$ cat src/rtl/regfl_mp.sv
// regfl_mp: multi-port flop-based register file with byte-masked write,
// two registered read ports with write bypass, bulk clear and valid bits.
module regfl_mp #(
  parameter int WIDTH    = 64,
  parameter int DEPTH    = 8,
  parameter bit ZERO_REG = 1'b0,
  localparam int AW      = $clog2(DEPTH)
) (
  input  logic                   clk,
  input  logic                   rst,
  input  logic                   clr,
  input  logic                   we,
  input  logic [AW-1:0]          wa,
  input  logic [WIDTH/8-1:0]     wbe,
  input  logic [WIDTH-1:0]       wd,
  input  logic [AW-1:0]          ra,
  input  logic [AW-1:0]          rb,
  output logic [WIDTH-1:0]       qa,
  output logic [WIDTH-1:0]       qb,
  output logic [DEPTH-1:0]       vld,
  output logic [WIDTH*DEPTH-1:0] q
);

  localparam int NB = WIDTH / 8;

  logic [WIDTH-1:0] mem [DEPTH];
  logic [DEPTH-1:0] vld_r;
  logic [WIDTH-1:0] wmerge;
  logic [WIDTH-1:0] rda;
  logic [WIDTH-1:0] rdb;
  logic             wr_en;

  // entry 0 is read-only when hardwired to zero; empty masks do nothing
  assign wr_en = we && (|wbe) && !(ZERO_REG && (wa == '0));

  // new bytes over the old contents of the addressed entry
  always_comb begin
    wmerge = mem[wa];
    for (int k = 0; k < NB; k++) begin
      if (wbe[k]) begin
        wmerge[8*k +: 8] = wd[8*k +: 8];
      end
    end
  end

  // read selection: storage, write-through bypass, forced-zero entry
  always_comb begin
    rda = mem[ra];
    rdb = mem[rb];
    if (wr_en && (wa == ra)) begin
      rda = wmerge;
    end
    if (wr_en && (wa == rb)) begin
      rdb = wmerge;
    end
    if (ZERO_REG && (ra == '0)) begin
      rda = '0;
    end
    if (ZERO_REG && (rb == '0)) begin
      rdb = '0;
    end
  end

  // storage, valid bits and read registers; rst > clr > write
  always_ff @(posedge clk or posedge rst) begin
    if (rst) begin
      for (int i = 0; i < DEPTH; i++) begin
        mem[i] <= '0;
      end
      vld_r <= '0;
      qa    <= '0;
      qb    <= '0;
    end else if (clr) begin
      for (int i = 0; i < DEPTH; i++) begin
        mem[i] <= '0;
      end
      vld_r <= '0;
      qa    <= '0;
      qb    <= '0;
    end else begin
      if (wr_en) begin
        mem[wa]   <= wmerge;
        vld_r[wa] <= 1'b1;
      end
      qa <= rda;
      qb <= rdb;
    end
  end

  assign vld = vld_r;

  for (genvar i = 0; i < DEPTH; i++) begin : g_q
    assign q[WIDTH*DEPTH-1-i*WIDTH -: WIDTH] =
      (ZERO_REG && (i == 0)) ? '0 : mem[i];
  end

endmodule

$ cat config.mk
export PLATFORM = ihp-sg13g2
export DESIGN_NAME = regfl_mp
export DESIGN_NICKNAME = d
export VERILOG_FILES = /design/src/rtl/regfl_mp.sv
export SDC_FILE = /design/constraint.sdc
export NUM_CORES = 1
export LEC_CHECK = 0
export BUFFER_PORTS_ARGS = -buffer_cell sg13g2_buf_1
export CAP_MARGIN = 20
export CORE_MARGIN = 35
export CORE_UTILIZATION = 60
export DETAILED_ROUTE_END_ITERATION = 8
export GPL_ROUTABILITY_DRIVEN = 0
export PLACE_DENSITY = 0.86
export SLEW_MARGIN = 10
export SYNTH_ARGS = -nofsm -noshare
export SYNTH_HDL_FRONTEND = slang
export SYNTH_SLANG_ARGS = --single-unit
$ cat constraint.sdc
create_clock -name clk -period 25.4 [get_ports clk]
set_clock_uncertainty 0.1 [all_clocks]
set_input_delay 2.54 -clock clk [delete_from_list [all_inputs] [get_ports clk]]
set_output_delay 2.54 -clock clk [all_outputs]
set_load 0.03 [all_outputs]
$ cat ihp-sg13g2_excerpts/config.mk
# Some lines of ihp-sg13g2/config.mk
# A value set with ?= is a default, which the design's own settings replace.
export DONT_USE_CELLS += \
sg13g2_lgcp_1 \
sg13g2_sighold \
sg13g2_slgcp_1 \
sg13g2_dfrbp_2
export IO_PLACER_V ?= Metal2
export IO_PLACER_H ?= Metal3
export CORE_MARGIN ?= 17.5
export PLACE_DENSITY ?= 0.65
export MIN_ROUTING_LAYER    ?= Metal2
export MAX_ROUTING_LAYER    ?= Metal5
$ cat ihp-sg13g2_excerpts/tech.lef
# Some lines of ihp-sg13g2/lef/sg13g2_tech.lef
LAYER Metal2
  TYPE ROUTING ;
  DIRECTION VERTICAL ;
  PITCH 0.48 ;
  WIDTH 0.20 ;
END Metal2
LAYER Metal3
  TYPE ROUTING ;
  DIRECTION HORIZONTAL ;
  PITCH 0.42 ;
  WIDTH 0.20 ;
END Metal3
LAYER Metal4
  TYPE ROUTING ;
  DIRECTION VERTICAL ;
  PITCH 0.48 ;
  WIDTH 0.20 ;
END Metal4
LAYER Metal5
  TYPE ROUTING ;
  DIRECTION HORIZONTAL ;
  PITCH 0.42 ;
  WIDTH 0.20 ;
END Metal5
# Some lines of ihp-sg13g2/lef/sg13g2_stdcell.lef
SITE CoreSite
  CLASS CORE ;
  SIZE 0.48 BY 3.78 ;
END CoreSite
$ cat ihp-sg13g2_excerpts/setRC.tcl
# Some lines of ihp-sg13g2/setRC.tcl
# kohm/um and pF/um, for estimates until the routed wires are extracted.
set_layer_rc -layer Metal2 -resistance 2.53519E-03 -capacitance 1.69121E-04
set_layer_rc -layer Metal3 -resistance 1.54329E-03 -capacitance 1.82832E-04
set_layer_rc -layer Metal4 -resistance 6.31424E-04 -capacitance 1.66454E-04
set_layer_rc -layer Metal5 -resistance 6.84051E-04 -capacitance 8.57431E-05
set_wire_rc -signal -resistance 2.07259E-03 -capacitance 1.73072E-04
set_wire_rc -clock -resistance 2.48603E-03 -capacitance 1.44812E-04
$ cat ihp-sg13g2_excerpts/cells.lib
/* Parts of the Liberty data used for synthesis and timing (excerpt, values as in the source).
   Cells: for some kinds of gate, the type with the most instances after synthesis (run 1). Some
   cells of the worst setup path after layout (run 1) are included. Some of that path's arcs have
   their delay table, in full. Further tables are examples, with their first few index points only.
   Everything else is left out. */
/* ihp-sg13g2/lib/sg13g2_stdcell_typ_1p20V_25C.lib */
library (sg13g2_stdcell_typ_1p20V_25C) {
  delay_model : table_lookup;
  capacitive_load_unit (1,pf);
  leakage_power_unit : "1pW";
  time_unit : "1ns";
  voltage_unit : "1V";
  input_threshold_pct_fall : 50;
  input_threshold_pct_rise : 50;
  nom_temperature : 25;
  nom_voltage : 1.2;
  output_threshold_pct_fall : 50;
  output_threshold_pct_rise : 50;
  slew_lower_threshold_pct_fall : 20;
  slew_lower_threshold_pct_rise : 20;
  slew_upper_threshold_pct_fall : 80;
  slew_upper_threshold_pct_rise : 80;
  operating_conditions (sg13g2_stdcell_typ_1p20V_25C) {
    process : 1;
    temperature : 25;
    voltage : 1.2;
  }
  power_lut_template (POWER_7x7ds1) {
    variable_1 : input_transition_time;
    variable_2 : total_output_net_capacitance;
  }
  lu_table_template (TIMING_DELAY_7x7ds1) {
    variable_1 : input_net_transition;
    variable_2 : total_output_net_capacitance;
  }
  power_lut_template (passive_POWER_7x1ds1) {
    variable_1 : input_transition_time;
  }
  cell (sg13g2_a221oi_1) {
    area : 14.5152;
    cell_leakage_power : 157.856;
    pin (Y) {
      direction : "output";
      function : "!((A1*A2)+(B1*B2)+C1)";
    }
    pin (A1) {
      direction : "input";
      capacitance : 0.00296655;
    }
    pin (A2) {
      direction : "input";
      capacitance : 0.00300247;
    }
    pin (B1) {
      direction : "input";
      capacitance : 0.00292453;
    }
    pin (B2) {
      direction : "input";
      capacitance : 0.00302059;
    }
    pin (C1) {
      direction : "input";
      capacitance : 0.0028559;
    }
  }
  cell (sg13g2_dfrbpq_1) {
    area : 48.9888;
    cell_leakage_power : 510.516;
    pin (Q) {
      direction : "output";
      function : "IQ";
    }
    pin (CLK) {
      direction : "input";
      capacitance : 0.00276968;
      internal_power () {
        rise_power (passive_POWER_7x1ds1) {
          index_1 ("0.0186, 0.0966, 0.174");
          values ( \
            "0.0110468, 0.0106605, 0.0106869" \
          );
        }
      }
    }
    pin (D) {
      direction : "input";
      capacitance : 0.00141962;
    }
    pin (RESET_B) {
      direction : "input";
      capacitance : 0.00508666;
    }
    ff (IQ,IQN) {
      clear : "RESET_B'";
      clocked_on : "CLK";
      next_state : "D";
    }
  }
  cell (sg13g2_inv_1) {
    area : 5.4432;
    pin (Y) {
      direction : "output";
      function : "!(A)";
      timing () {
        related_pin : "A";
        timing_sense : negative_unate;
        timing_type : combinational;
        cell_rise (TIMING_DELAY_7x7ds1) {
          index_1 ("0.0186, 0.0966, 0.174, 0.3294, 0.6408, 1.263, 2.5074");
          index_2 ("0.001, 0.0234, 0.039, 0.0648, 0.108, 0.18, 0.3");
          values ( \
            "0.0205647, 0.0848969, 0.128137, 0.199515, 0.318905, 0.518173, 0.849492", \
            "0.0398334, 0.127379, 0.172342, 0.243951, 0.363448, 0.563548, 0.894211", \
            "0.0494593, 0.16103, 0.211237, 0.285953, 0.405855, 0.604919, 0.93662", \
            "0.06145, 0.213087, 0.276414, 0.363301, 0.491278, 0.693125, 1.02497", \
            "0.0755205, 0.288689, 0.374069, 0.487653, 0.64212, 0.86334, 1.20383", \
            "0.0904964, 0.386189, 0.508826, 0.663145, 0.869187, 1.1435, 1.52963", \
            "0.103076, 0.507299, 0.680755, 0.904929, 1.19043, 1.56201, 2.05537" \
          );
        }
      }
    }
    pin (A) {
      direction : "input";
      capacitance : 0.00286745;
    }
  }
  cell (sg13g2_mux4_1) {
    area : 38.1024;
    cell_leakage_power : 464.975;
    pin (X) {
      direction : "output";
      function : "(A0*(!S0*!S1))+(A1*(S0*!S1))+(A2*(!S0*S1))+(A3*(S0*S1))";
      internal_power () {
        related_pin : "S1";
        rise_power (POWER_7x7ds1) {
          index_1 ("0.0186, 0.0966");
          index_2 ("0.001, 0.0234, 0.039");
          values ( \
            "0.00743647, 0.00773567, 0.00778137", \
            "0.00772987, 0.00809227, 0.00811607" \
          );
        }
      }
    }
    pin (A0) {
      direction : "input";
      capacitance : 0.0027824;
    }
    pin (A1) {
      direction : "input";
      capacitance : 0.00275974;
    }
    pin (A2) {
      direction : "input";
      capacitance : 0.00278105;
    }
    pin (A3) {
      direction : "input";
      capacitance : 0.00284281;
    }
    pin (S0) {
      direction : "input";
      capacitance : 0.00824878;
    }
    pin (S1) {
      direction : "input";
      capacitance : 0.00501805;
    }
  }
  cell (sg13g2_nand2_1) {
    area : 7.2576;
    cell_leakage_power : 81.2456;
    pin (Y) {
      direction : "output";
      function : "!(A*B)";
    }
    pin (A) {
      direction : "input";
      capacitance : 0.00288593;
    }
    pin (B) {
      direction : "input";
      capacitance : 0.00297812;
    }
  }
  cell (sg13g2_o21ai_1) {
    area : 9.072;
    cell_leakage_power : 126.64;
    pin (Y) {
      direction : "output";
      function : "!((A1+A2)*B1)";
      timing () {
        related_pin : "A1";
        timing_sense : negative_unate;
        timing_type : combinational;
        cell_fall (TIMING_DELAY_7x7ds1) {
          index_1 ("0.0186, 0.0966, 0.174, 0.3294, 0.6408, 1.263, 2.5074");
          index_2 ("0.001, 0.0234, 0.039, 0.0648, 0.108, 0.18, 0.3");
          values ( \
            "0.0463427, 0.141384, 0.206096, 0.312835, 0.491527, 0.788969, 1.28459", \
            "0.0732122, 0.176555, 0.241735, 0.348663, 0.527427, 0.824863, 1.32033", \
            "0.089886, 0.206298, 0.274053, 0.382101, 0.560917, 0.858647, 1.35448", \
            "0.11147, 0.254549, 0.329951, 0.444608, 0.626838, 0.925009, 1.42063", \
            "0.137592, 0.328458, 0.419869, 0.550991, 0.749079, 1.05726, 1.55546", \
            "0.166737, 0.433131, 0.552685, 0.716619, 0.949946, 1.29328, 1.81636", \
            "0.199399, 0.565233, 0.732938, 0.954609, 1.25187, 1.66783, 2.264" \
          );
        }
      }
    }
    pin (A1) {
      direction : "input";
      capacitance : 0.00337155;
    }
    pin (A2) {
      direction : "input";
      capacitance : 0.0033406;
    }
    pin (B1) {
      direction : "input";
      capacitance : 0.00320963;
    }
  }
}
* Cells and area after synthesis (run 1), for the excerpt's cell types
Cells by type:
- nand2_1 | count 649, total area 4710.2 um^2
- dfrbpq_1 | count 648, total area 31744.7 um^2
- o21ai_1 | count 642, total area 5824.2 um^2
- mux4_1 | count 256, total area 9754.2 um^2
- a221oi_1 | count 177, total area 2569.2 um^2
- inv_1 | count 31, total area 168.7 um^2
- types not in the excerpt (26) | count 1258, total area 17048.4 um^2
- all cells | count 3661, total area 71819.7 um^2

* Cell delays on the worst setup path of the routed design (run 1)
Extracted parasitics: loads include the wires, and delays are computed at the effective capacitance, not at the whole load.
Start of the path: path kind input -> register, arrival at the input port 2.5400 ns
Arc by arc:
- buf_1 | pins A -> X, transitions fall -> fall, wire delay to the input 0.0000 ns, input transition 0.0001 ns, load 0.0412 pF, arc delay 0.1384 ns, output arrival 2.6785 ns
- buf_1 | pins A -> X, transitions fall -> fall, wire delay to the input 0.0019 ns, input transition 0.1323 ns, load 0.0355 pF, arc delay 0.1787 ns, output arrival 2.8591 ns
- buf_1 | pins A -> X, transitions fall -> fall, wire delay to the input 0.0006 ns, input transition 0.1160 ns, load 0.0297 pF, arc delay 0.1614 ns, output arrival 3.0212 ns
- inv_1 | pins A -> Y, transitions fall -> rise, wire delay to the input 0.0001 ns, input transition 0.0982 ns, load 0.0587 pF, arc delay 0.2266 ns, output arrival 3.2478 ns
- buf_1 | pins A -> X, transitions rise -> rise, wire delay to the input 0.0004 ns, input transition 0.2422 ns, load 0.0657 pF, arc delay 0.3012 ns, output arrival 3.5495 ns
- buf_1 | pins A -> X, transitions rise -> rise, wire delay to the input 0.0011 ns, input transition 0.2718 ns, load 0.1079 pF, arc delay 0.4220 ns, output arrival 3.9726 ns
- buf_1 | pins A -> X, transitions rise -> rise, wire delay to the input 0.0052 ns, input transition 0.4418 ns, load 0.0415 pF, arc delay 0.2691 ns, output arrival 4.2468 ns
- a21o_1 | pins B1 -> X, transitions rise -> rise, wire delay to the input 0.0008 ns, input transition 0.1755 ns, load 0.0131 pF, arc delay 0.1464 ns, output arrival 4.3941 ns
- nand4_1 | pins B -> Y, transitions rise -> fall, wire delay to the input 0.0003 ns, input transition 0.0664 ns, load 0.0140 pF, arc delay 0.1924 ns, output arrival 4.5868 ns
- o21ai_1 | pins A1 -> Y, transitions fall -> rise, wire delay to the input 0.0003 ns, input transition 0.2257 ns, load 0.0440 pF, arc delay 0.4439 ns, output arrival 5.0311 ns
- buf_1 | pins A -> X, transitions rise -> rise, wire delay to the input 0.0014 ns, input transition 0.4563 ns, load 0.0272 pF, arc delay 0.2322 ns, output arrival 5.2646 ns
- o21ai_1 | pins A1 -> Y, transitions rise -> fall, wire delay to the input 0.0001 ns, input transition 0.1198 ns, load 0.0047 pF, arc delay 0.0960 ns, output arrival 5.3606 ns
End of the path: arrival 5.3607 ns, data required time 25.5187 ns, path slack 20.1581 ns

==> PnR_summary.wiki, run 1 <==
{| class="wikitable"
! Metric !! Value
|-
| Status || finished, violations left
|-
| Violations in the final reports || max-fanout violations
|-
| IO Count || 733
|-
| Well Taps || 0
|-
| Biggest area contributors in the synthesized netlist || dfrbpq_1, mux4_1, o21ai_1
|-
| CTS resizes || 0
|-
| Final ANT Viol Nets || 0
|-
| Cell type of the slowest stage on the worst timing path || o21ai_1
|-
| Hold-fix buffers, CTS || 0
|-
| TritonRoute pass-1 iters || 5
|-
| Total overflow reported by the global router || 0
|-
| Syn-to-layout area delta || 9.45%
|-
| Worst-case clock buffer depth || 3
|-
| Critical path start-end classification || input port to flip-flop
|-
| Number of max-fanout violations in the final report || 1
|-
| Cell type with the largest total area after synthesis || dfrbpq_1
|-
| Site Rows || 90
|-
| Crit-path most repeated cell || buf_1
|-
| Total placed instance area || 0.0735 mm^2
|-
| Sequential-to-total area share from yosys stat || 44.2%
|-
| Die W || 416 um
|-
| Share of the cycle needed by the critical path after routing || 20.6%
|-
| Via density per instance || 8.09
|-
| Count of buffers from port buffering || 732
|-
| Total nets after synthesis || 3,746
|-
| Final critical-path required period || 5240 ps
|-
| Critical path peak fanout || 8
|-
| Count of maximum capacitance violations || 0
|-
| Buf+Inv Stages, Crit Path || 8
|-
| CORE AREA || 0.118 mm^2
|-
| Static power due to leakage || 2.99 uW
|-
| Warning count from the yosys run || 1
|-
| Max-slew headroom at the worst pin || 71.9%
|-
| Reg2reg end || q[424]
|-
| CP Data Required Time || 25,520 ps
|-
| Detailed placement HPWL || 187,000 um
|-
| Non-Filler Instances || 4,674
|-
| Total Negative Setup Slacks || 0 ps
|-
| Number of distinct standard cells referenced by the synthesized netlist || 32
|-
| Maximum level of the CTS H-tree || 4
|-
| Initial Util || 61.1%
|-
| Largest net degree at the start of global routing || 17
|-
| Total of endpoints with negative setup slack in the final report || 0
|-
| 1st-iter DRT viols || 4,220
|-
| Hold Fails Final Rpt || 0
|-
| Power density over the cells || 33.9 mW/mm^2
|-
| First-pass GRT wire length || 328,000 um
|-
| Final Instance Area || 0.0786 mm^2
|-
| Number of global-route vias before repair || 35,072
|-
| Critical path data arrival time || 5360 ps
|-
| Synthesized netlist cell count || 3,661
|-
| Slew Viols, Final || 0
|-
| Total stage count of the critical path || 12
|-
| Endpoint type of the worst setup path || flip-flop
|-
| Antenna violations before repair || 0
|-
| Placed cells || 4,561
|-
| Root buffer cell || buf_16
|-
| Crit path max-delay family || buffers and inverters
|-
| # Post-CTS Setup Buffers || 0
|-
| Synthesized area || 0.0718 mm^2
|-
| Setup slack on the worst flop-to-flop path || 23,710 ps
|-
| Top achievable clock speed || 191 MHz
|-
| Die footprint || 0.173 mm^2
|-
| Sort of element at the start of the critical path || input port
|-
| DR vias || 37,800
|-
| WL/cell || 50.8 um
|-
| Post-synthesis sequential element count || 648
|-
| Clock sink count || 648
|-
| Fraction of synthesized cell area taken by the top area cell type || 44.2%
|-
| Source of the worst register-to-register timing path || q[40]
|-
| Worst Tran Pin Value || 706 ps
|-
| DRC violation count after routing || 0
|-
| Slowest Stage Delay on Critical Path || 440 ps
|-
| Overall Global Routing Usage || 17.0%
|-
| Peak ir drop on the vdd network || 1.18 mV
|-
| TritonCTS clock tree || done
|-
| Ratio of cells with drive above 1 in the final layout || 2.87%
|-
| Post-layout net count || 4,746
|-
| Depth of the worst register-to-register path || 6
|-
| Launching element of the worst setup path || wa[2]
|-
| Die outline height || 416 um
|-
| Synthesized area per cell || 19.6 um^2
|-
| Detailed Route WL || 238,000 um
|-
| Critical-path cell list || buf_1 > buf_1 > buf_1 > inv_1 > buf_1 > buf_1 > buf_1 > a21o_1 > nand4_1 > o21ai_1 > buf_1 > o21ai_1
|-
| TritonCTS Buffers || 98
|-
| Later-pin clock latency in the skew report || 350 ps
|-
| Min-Delay Path Class || flip-flop to flip-flop
|-
| Critical Path Sink || q[424]
|-
| Setup repair after global routing missed its margin || false
|-
| Clock transition time at the flip-flop clock pins of the worst setup and hold paths || 20 ps
|-
| Inserted Diodes || 0
|}
## cell families after synthesis
logic type | synth area share, %
multiplexers | 16.7
AND/OR/NAND/NOR | 11.5
buffers and inverters | 11.6
XOR/XNOR | 0.121
flip-flops | 44.2
AO/OA/AOI/OAI | 15.9
## cells in the mapped netlist
cell	count
nand2_1	649
dfrbpq_1	648
o21ai_1	642
mux4_1	256
a221oi_1	177
nand2b_1	168
a21oi_1	138
buf_8	125
mux2_1	124
buf_4	114
buf_2	96
a22oi_1	89
buf_1	67
nor2_1	59
buf_16	48
a21o_1	43
nor2b_1	35
and2_1	32
inv_1	31
nor4_1	30
nand3_1	24
a21oi_2	18
nor3_1	15
or2_1	8
nand3b_1	6
xor2_1	6
and3_1	4
nand4_1	3
or3_1	3
nand2_2	1
nor2_2	1
nor3_2	1
## how the worst min path moves through the flow
stage	depth (start not counted)	endpoint	startpoint	slack (ps)
6_report	2	vld[3]	vld[3]	190
5_1_grt	2	vld[3]	vld[3]	210
4_1_cts	2	vld[3]	vld[3]	190
3_5_place_dp	2	vld[4]	vld[4]	180
3_3_place_gp	2	vld[3]	vld[3]	180
2_1_floorplan	2	vld[7]	vld[7]	250
## placed cells by master (no fill, tap or decap), types with 113 or more instances in the layout
cell type,netlist,routed
buf_1,67,1350
nand2_1,649,649
dfrbpq_1,648,648
o21ai_1,642,642
mux4_1,256,256
a221oi_1,177,177
nand2b_1,168,168
a21oi_1,138,138
mux2_1,124,124
buf_16,48,113
## power breakdown
part / total, uW / switching [uW] / internal, uW
logic: 258 / 163 / 93.7
clock network: 975 / 328 / 645
registers: 1440 / 20.0 / 1410
total: 2670 / 512 / 2150
## cell type report
| type | instances | area, um^2 |
|---|---|---|
| inverters | 31 | 169 |
| multi-input cells | 2532 | 31800 |
| clock buffers | 113 | 5130 |
| flip-flops and latches | 648 | 31700 |
| fillers | 5201 | 39000 |
| repair buffers | 1350 | 9800 |
## metal layers
metal	track usage (%)	vias to the layer above	wire (um)
Metal5	0.449	-	3490
Metal2	38.4	18071	100000
Metal4	2.39	275	26200
Metal1	-	16129	-
Metal3	27.9	3325	108000
## registers in the layout, summed over array words and instances, names as in the netlist
register and count:
qa 64, q 512, vld 8, qb 64
## per-stage QoR
step / utilization (%) / setup WS (ps) / hold slack (ps) / total power (uW)
floorplan: - / 11690 / 253 / 1690
global placement: 62.5 / 19950 / 179 / 1690
CTS: 66.9 / 20330 / 192 / 2650
detailed placement: 62.5 / 19950 / 179 / 1690
finish: 66.9 / 20160 / 188 / 2670
global route: 66.9 / 20080 / 210 / 2700
## worst reg2reg max path, stage by stage (launching register included)
cell and delay, ps:
dfrbpq_1 260, mux2_1 150, nand2_1 70, nand4_1 210
o21ai_1 440, buf_1 230, o21ai_1 100
(Power assumes the default switching activity.)
==> run 2: changes to the inputs <==
ABC_AREA = 1   (was not set)
CORE_UTILIZATION = 59   (was 60)
PLACE_DENSITY = 0.83   (was 0.86)
clock period = 5 ns   (was 25.4 ns; I/O delays follow)
==> run 2 against run 1 <==
The run still ends with max-fanout violations unresolved. Register-to-register slack lost 20000 ps. Cell count grew 64%. Clock power grew to 5.1 times the previous value. Total power grew to 5.1 times the previous value. Utilization shrank 0.63 points. Cell area grew 15%. Global-route usage grew 0.29 points. Synthesized cell count grew 79%. Non-clock buffer count grew 264. Worst hold slack gained 25 ps. Clock-buffer cell count is the same.
==> PnR_summary.wiki, run 2 <==
{| class="wikitable"
! Metric !! Value
|-
| Status || finished, violations left
|-
| Violations in the final reports || max-fanout violations
|-
| TritonRoute pass-1 iters || 5
|-
| Compound-gate portion of the synthesized area || 3.55%
|-
| Syn-to-layout area delta || 10.4%
|-
| Overall Global Routing Usage || 17.3%
|-
| Hold-fix buffers, CTS || 0
|-
| Number of distinct standard cells referenced by the synthesized netlist || 26
|-
| Worst hold slack || 214 ps
|-
| Main flop type after synthesis || dfrbpq_1
|-
| Routing layer with the top usage in global route || Metal2
|-
| TritonCTS clock tree || done
|-
| Biggest area contributors in the synthesized netlist || dfrbpq_1, nand2_1, nand3_1
|-
| Hold Fails Final Rpt || 0
|-
| Commonest non-fill, non-tap cell in the layout || nand2_1
|-
| DR vias || 50,573
|-
| IO Count || 733
|-
| Site Rows || 97
|-
| Total overflow reported by the global router || 0
|-
| Startpoint of the tightest hold check path || vld[7]
|-
| CORE AREA || 0.136 mm^2
|-
| Source of the worst register-to-register timing path || q[479]
|-
| Synthesized area || 0.0819 mm^2
|-
| Max-slew headroom at the worst pin || 65.1%
|-
| Dominant combinational cell family by area after synthesis || simple AND/OR/NAND/NOR gates
|-
| Static power due to leakage || 3.31 uW
|-
| First-pass GRT wire length || 389,000 um
|-
| Warning count from the yosys run || 1
|-
| Total nets after synthesis || 6,630
|-
| Fraction of synthesized area in multiplexers || 0%
|-
| Critical path data arrival time || 3010 ps
|-
| Count of maximum capacitance violations || 0
|-
| Total Negative Setup Slacks || 0 ps
|-
| Cell type with the largest total area after synthesis || dfrbpq_1
|-
| Share of the cycle needed by the critical path after routing || 57.8%
|-
| Launching element of the worst setup path || wa[2]
|-
| Leading cell types in the layout, fill and taps excluded || nand2_1, buf_1, nand3_1
|-
| Detailed Route WL || 271,000 um
|-
| # Post-CTS Setup Buffers || 0
|-
| TritonCTS Buffers || 98
|-
| Via density per instance || 6.59
|-
| Number of flip-flops in the largest register || 512
|-
| 1st-iter DRT viols || 4,438
|-
| Worst-case clock buffer depth || 3
|-
| CP Data Required Time || 5120 ps
|-
| Well Taps || 0
|-
| Detailed placement HPWL || 218,000 um
|-
| Final ANT Viol Nets || 0
|-
| Maximum level of the CTS H-tree || 4
|-
| Ratio of cells with drive above 1 in the final layout || 2.23%
|-
| Fraction of synthesized cell area in xor and xnor cells || 0.0709%
|-
| Metal4 Track Usage GR || 1.68%
|-
| Depth of the worst register-to-register path || 7
|-
| Die outline height || 442 um
|-
| Peak ir drop on the vdd network || 16.3 mV
|-
| Clock transition time at the flip-flop clock pins of the worst setup and hold paths || 20 ps
|-
| Post-synthesis sequential element count || 648
|-
| GRT Metal3 Usage || 28.4%
|-
| Endpoint type of the worst setup path || flip-flop
|-
| Sequential-to-total area share from yosys stat || 38.8%
|-
| CTS resizes || 0
|-
| Metal2 capacity usage during global routing || 40.0%
|-
| Top achievable clock speed || 346 MHz
|-
| Final critical-path required period || 2890 ps
|-
| Synthesized area per cell || 12.5 um^2
|-
| Initial Util || 60.0%
|-
| Die footprint || 0.196 mm^2
|-
| Clock sink count || 648
|-
| Area fraction in and, or, nand and nor cells after synthesis || 46.7%
|-
| Die W || 442 um
|-
| Setup repair after global routing missed its margin || false
|-
| Sort of element at the start of the critical path || input port
|-
| Number of cells on the worst hold path || 2
|-
| Post-layout net count || 7,742
|-
| Critical path peak fanout || 8
|-
| Synthesized netlist cell count || 6,545
|-
| Largest net degree at the start of global routing || 17
|-
| Min-Delay Path Class || flip-flop to flip-flop
|-
| Number of global-route vias before repair || 46,356
|-
| WL/cell || 35.4 um
|-
| Worst Tran Pin Value || 876 ps
|-
| Total of endpoints with negative setup slack in the final report || 0
|-
| Number of max-fanout violations in the final report || 1
|-
| Power density over the cells || 151 mW/mm^2
|-
| Inserted Diodes || 0
|-
| Setup slack on the worst flop-to-flop path || 3610 ps
|-
| Antenna violations before repair || 2
|-
| Later-pin clock latency in the skew report || 360 ps
|-
| Root buffer cell || buf_16
|-
| Fraction of synthesized cell area taken by the top area cell type || 38.8%
|-
| DRC violation count after routing || 0
|-
| Cell with the most instances after synthesis || nand2_1
|-
| Critical path start-end classification || input port to flip-flop
|-
| Count of buffers from port buffering || 732
|-
| Top cells by instance count after synthesis || nand2_1, nand3_1, dfrbpq_1, nor2_1, a21oi_1
|-
| Slew Viols, Final || 0
|}
-- run 2: cell families after synthesis --
kind of cell           after synthesis
XOR/XNOR                             4
flip-flops                         648
AO/OA/AOI/OAI                      312
AND/OR/NAND/NOR                   4891
buffers and inverters              690
-- run 2: per-layer routing --
layer	share of wire, %	wire length (um)	vias to the layer above
Metal5	0.61	1640	-
Metal4	11	29600	154
Metal3	46	124000	3727
Metal2	43	117000	23152
Metal1	-	-	23540
-- run 2: power breakdown --
part           internal [uW]  switching [uW]
clock network           3280            1680
logic                    361            1000
registers               7210            96.0
total                  10800            2780
-- run 2: cell type report --
class	instances	area, um^2
Fill cell	7120	46100
Multi-Input combinational cell	5207	41200
Sequential cell	648	31700
Timing Repair Buffer	1614	11700
Clock buffer	113	5130
Inverter	88	533
-- run 2: critical path, cell delays in order --
cell	delay (ps)
buf_1	160
buf_1	270
nand2_2	110
nor2b_2	230
buf_1	310
buf_1	280
buf_1	280
nand2_1	90
nand2_1	60
nor2_1	40
nand3_1	100
buf_1	240
nand3_1	260
nand2_1	60
-- run 2: final timing paths --
path | endpoint
max reg2reg | q[223]
min | vld[7]
max | q[223]
min reg2reg | vld[7]
max in group asynchronous | q[212]
min in group asynchronous | q[386]
-- run 2: stage by stage --
stage                     power (uW)  setup WS (ps)  cell area, um^2  util [%]  instances
after floorplan                 8340           1430            81900         -       6545
after global placement          8660           1830            85200      62.5       7557
after detailed placement        8680           1770            85200      62.5       7557
after CTS                      13500           2190            90300      66.2       7670
after global routing           13900           2000            90300      66.2       7670
final                          13600           2110            90300      66.2       7670
==> run 3: changes to the inputs <==
ABC_AREA = 0   (was 1)
CORE_UTILIZATION = 58   (was 59)
clock period = 2.8 ns   (was 5 ns; I/O delays follow)
==> run 3 against run 2 <==
Total power increased by 78%. Non-clock buffer count decreased by 161. Cell area decreased by 12%. The run still ends with max-fanout violations unresolved. Largest power group unchanged. Highest routed layer unchanged. Clock-buffer cell count unchanged.
==> PnR_summary.wiki, run 3 (synthesis results as in run 1) <==
{| class="wikitable"
! Metric !! Value
|-
| Status || finished, violations left
|-
| Violations in the final reports || max-fanout violations
|-
| Total Negative Setup Slacks || 0 ps
|-
| Buf+Inv Stages, Crit Path || 7
|-
| Final Instance Area || 0.0798 mm^2
|-
| Min-Delay Path Class || input port to flip-flop
|-
| Commonest non-fill, non-tap cell in the layout || buf_1
|-
| Total overflow reported by the global router || 0
|-
| Later-pin clock latency in the skew report || 350 ps
|-
| DRC violation count after routing || 0
|-
| Clock transition time at the flip-flop clock pins of the worst setup and hold paths || 30 ps
|-
| WL/cell || 51.4 um
|-
| Area of the multi-input gates || 0.0318 mm^2
|-
| Die footprint || 0.178 mm^2
|-
| Slew Viols, Final || 0
|-
| First-pass GRT wire length || 338,000 um
|-
| FF/Latch Area || 0.0317 mm^2
|-
| Critical path peak fanout || 8
|-
| Overall Global Routing Usage || 17.1%
|-
| Final critical-path required period || 2420 ps
|-
| Cell type of the slowest stage on the worst timing path || a221oi_1
|-
| Worst-case clock buffer depth || 3
|-
| Leading cell types in the layout, fill and taps excluded || buf_1, nand2_1, dfrbpq_1
|-
| Crit path max-delay family || buffers and inverters
|-
| Critical-path cell list || buf_1 > buf_1 > buf_2 > buf_1 > buf_1 > buf_1 > nand3b_1 > o21ai_1 > a221oi_1 > a21o_1 > buf_1 > o21ai_1
|-
| CTS resizes || 0
|-
| Antenna violations before repair || 1
|-
| 1st-iter DRT viols || 3,958
|-
| Reg2reg end || q[236]
|-
| Crit-path most repeated cell || buf_1
|-
| Final ANT Viol Nets || 0
|-
| # Post-CTS Setup Buffers || 0
|-
| Worst Tran Pin Value || 712 ps
|-
| Count of maximum capacitance violations || 0
|-
| Detailed Route WL || 245,000 um
|-
| Largest net degree at the start of global routing || 17
|-
| Static power due to leakage || 3.24 uW
|-
| Clock sink count || 648
|-
| Sort of element at the start of the critical path || input port
|-
| Worst hold slack || 153 ps
|-
| Launching element of the worst setup path || wa[1]
|-
| IO Count || 733
|-
| Root buffer cell || buf_16
|-
| Detailed placement HPWL || 191,000 um
|-
| Number of max-fanout violations in the final report || 1
|-
| CP Data Required Time || 2920 ps
|-
| Post-layout net count || 4,849
|-
| Hold-fix buffers, CTS || 0
|-
| Via density per instance || 7.97
|-
| CORE AREA || 0.122 mm^2
|-
| Maximum level of the CTS H-tree || 4
|-
| Total placed instance area || 0.0746 mm^2
|-
| DR vias || 38,080
|-
| TritonRoute pass-1 iters || 7
|-
| Power density over the cells || 304 mW/mm^2
|-
| TritonCTS Buffers || 98
|-
| Die W || 422 um
|-
| Depth of the worst register-to-register path || 6
|-
| Die outline height || 422 um
|-
| Top achievable clock speed || 413 MHz
|-
| Site Rows || 92
|-
| Initial Util || 58.7%
|-
| Peak ir drop on the vdd network || 12.5 mV
|-
| Total of endpoints with negative setup slack in the final report || 0
|-
| Max-slew headroom at the worst pin || 71.6%
|-
| Setup slack on the worst flop-to-flop path || 1170 ps
|-
| Count of buffers from port buffering || 732
|-
| Slowest Stage Delay on Critical Path || 240 ps
|-
| TritonCTS clock tree || done
|-
| PnR worst setup slack || 377 ps
|-
| Fraction of the core area covered by cells at the end of the flow || 65.2%
|-
| Share of the cycle needed by the critical path after routing || 86.5%
|-
| Source of the worst register-to-register timing path || q[428]
|-
| Well Taps || 0
|-
| Critical path start-end classification || input port to flip-flop
|-
| Total stage count of the critical path || 12
|-
| Critical path data arrival time || 2540 ps
|-
| Critical Path Sink || q[236]
|-
| Ratio of cells with drive above 1 in the final layout || 4.90%
|-
| Syn-to-layout area delta || 11.1%
|-
| Endpoint type of the worst setup path || flip-flop
|-
| Filler cell count || 5,466
|-
| Number of flip-flops in the largest register || 512
|-
| Setup repair after global routing missed its margin || false
|-
| Number of global-route vias before repair || 35,321
|-
| Hold Fails Final Rpt || 0
|-
| DP Worst Slack || 195 ps
|}
==> run 3: cell count changes in the layout (fill, tap and decap cells not counted), moves of 125 or more <==
cell	delta
a21oi_1	-156
a221oi_1	+177
buf_1	-252
mux4_1	+256
nand2_1	-2158
nand3_1	-1185
nor2_1	-562
nor2b_1	-125
o21ai_1	+642
==> run 3: where the power goes <==
part	internal [uW]	total (uW)	switching, uW
Sequential	12800	13000	181
Clock	5850	8830	2970
Combinational	891	2420	1520
Total	19600	24300	4680
==> run 3: worst register-to-register path, stage delays in order, from the launching register on <==
cell      delay, ps
dfrbpq_1        240
nand3b_1        230
o21ai_1         230
a221oi_1        190
a21o_1          190
buf_1           180
o21ai_1         140
==> run 3: layer usage <==
layer	up-vias	GRT usage [%]	wire length [um]
Metal1	16366	-	-
Metal2	18227	38.2	104000
Metal3	3289	29.0	115000
Metal4	198	1.72	24900
Metal5	-	0.215	2050
==> run 3: worst min-delay path by stage <==
stage	from	cells after the start	endpoint
2_1_floorplan	vld[7]	2	vld[7]
3_3_place_gp	vld[2]	2	vld[2]
3_5_place_dp	vld[0]	2	vld[0]
4_1_cts	wd[59]	4	qa[59]
5_1_grt	wd[28]	4	qb[28]
6_report	wd[39]	4	qa[39]
==> run 3: final cells by class <==
| cell class | count | share of cell area, % |
|---|---|---|
| Antenna cell | 1 | 0.00682 |
| Multi-Input combinational cell | 2532 | 39.8 |
| Inverter | 31 | 0.227 |
| Sequential cell | 648 | 39.8 |
| Timing Repair Buffer | 1453 | 13.7 |
| Clock buffer | 113 | 6.43 |
==> run 3: per-stage QoR <==
step / cells / power, uW
final: 4778 / 24300
after global routing: 4778 / 24600
after CTS: 4777 / 24100
after detailed placement: 4664 / 15400
after global placement: 4664 / 15400
after floorplan: 3661 / 14900
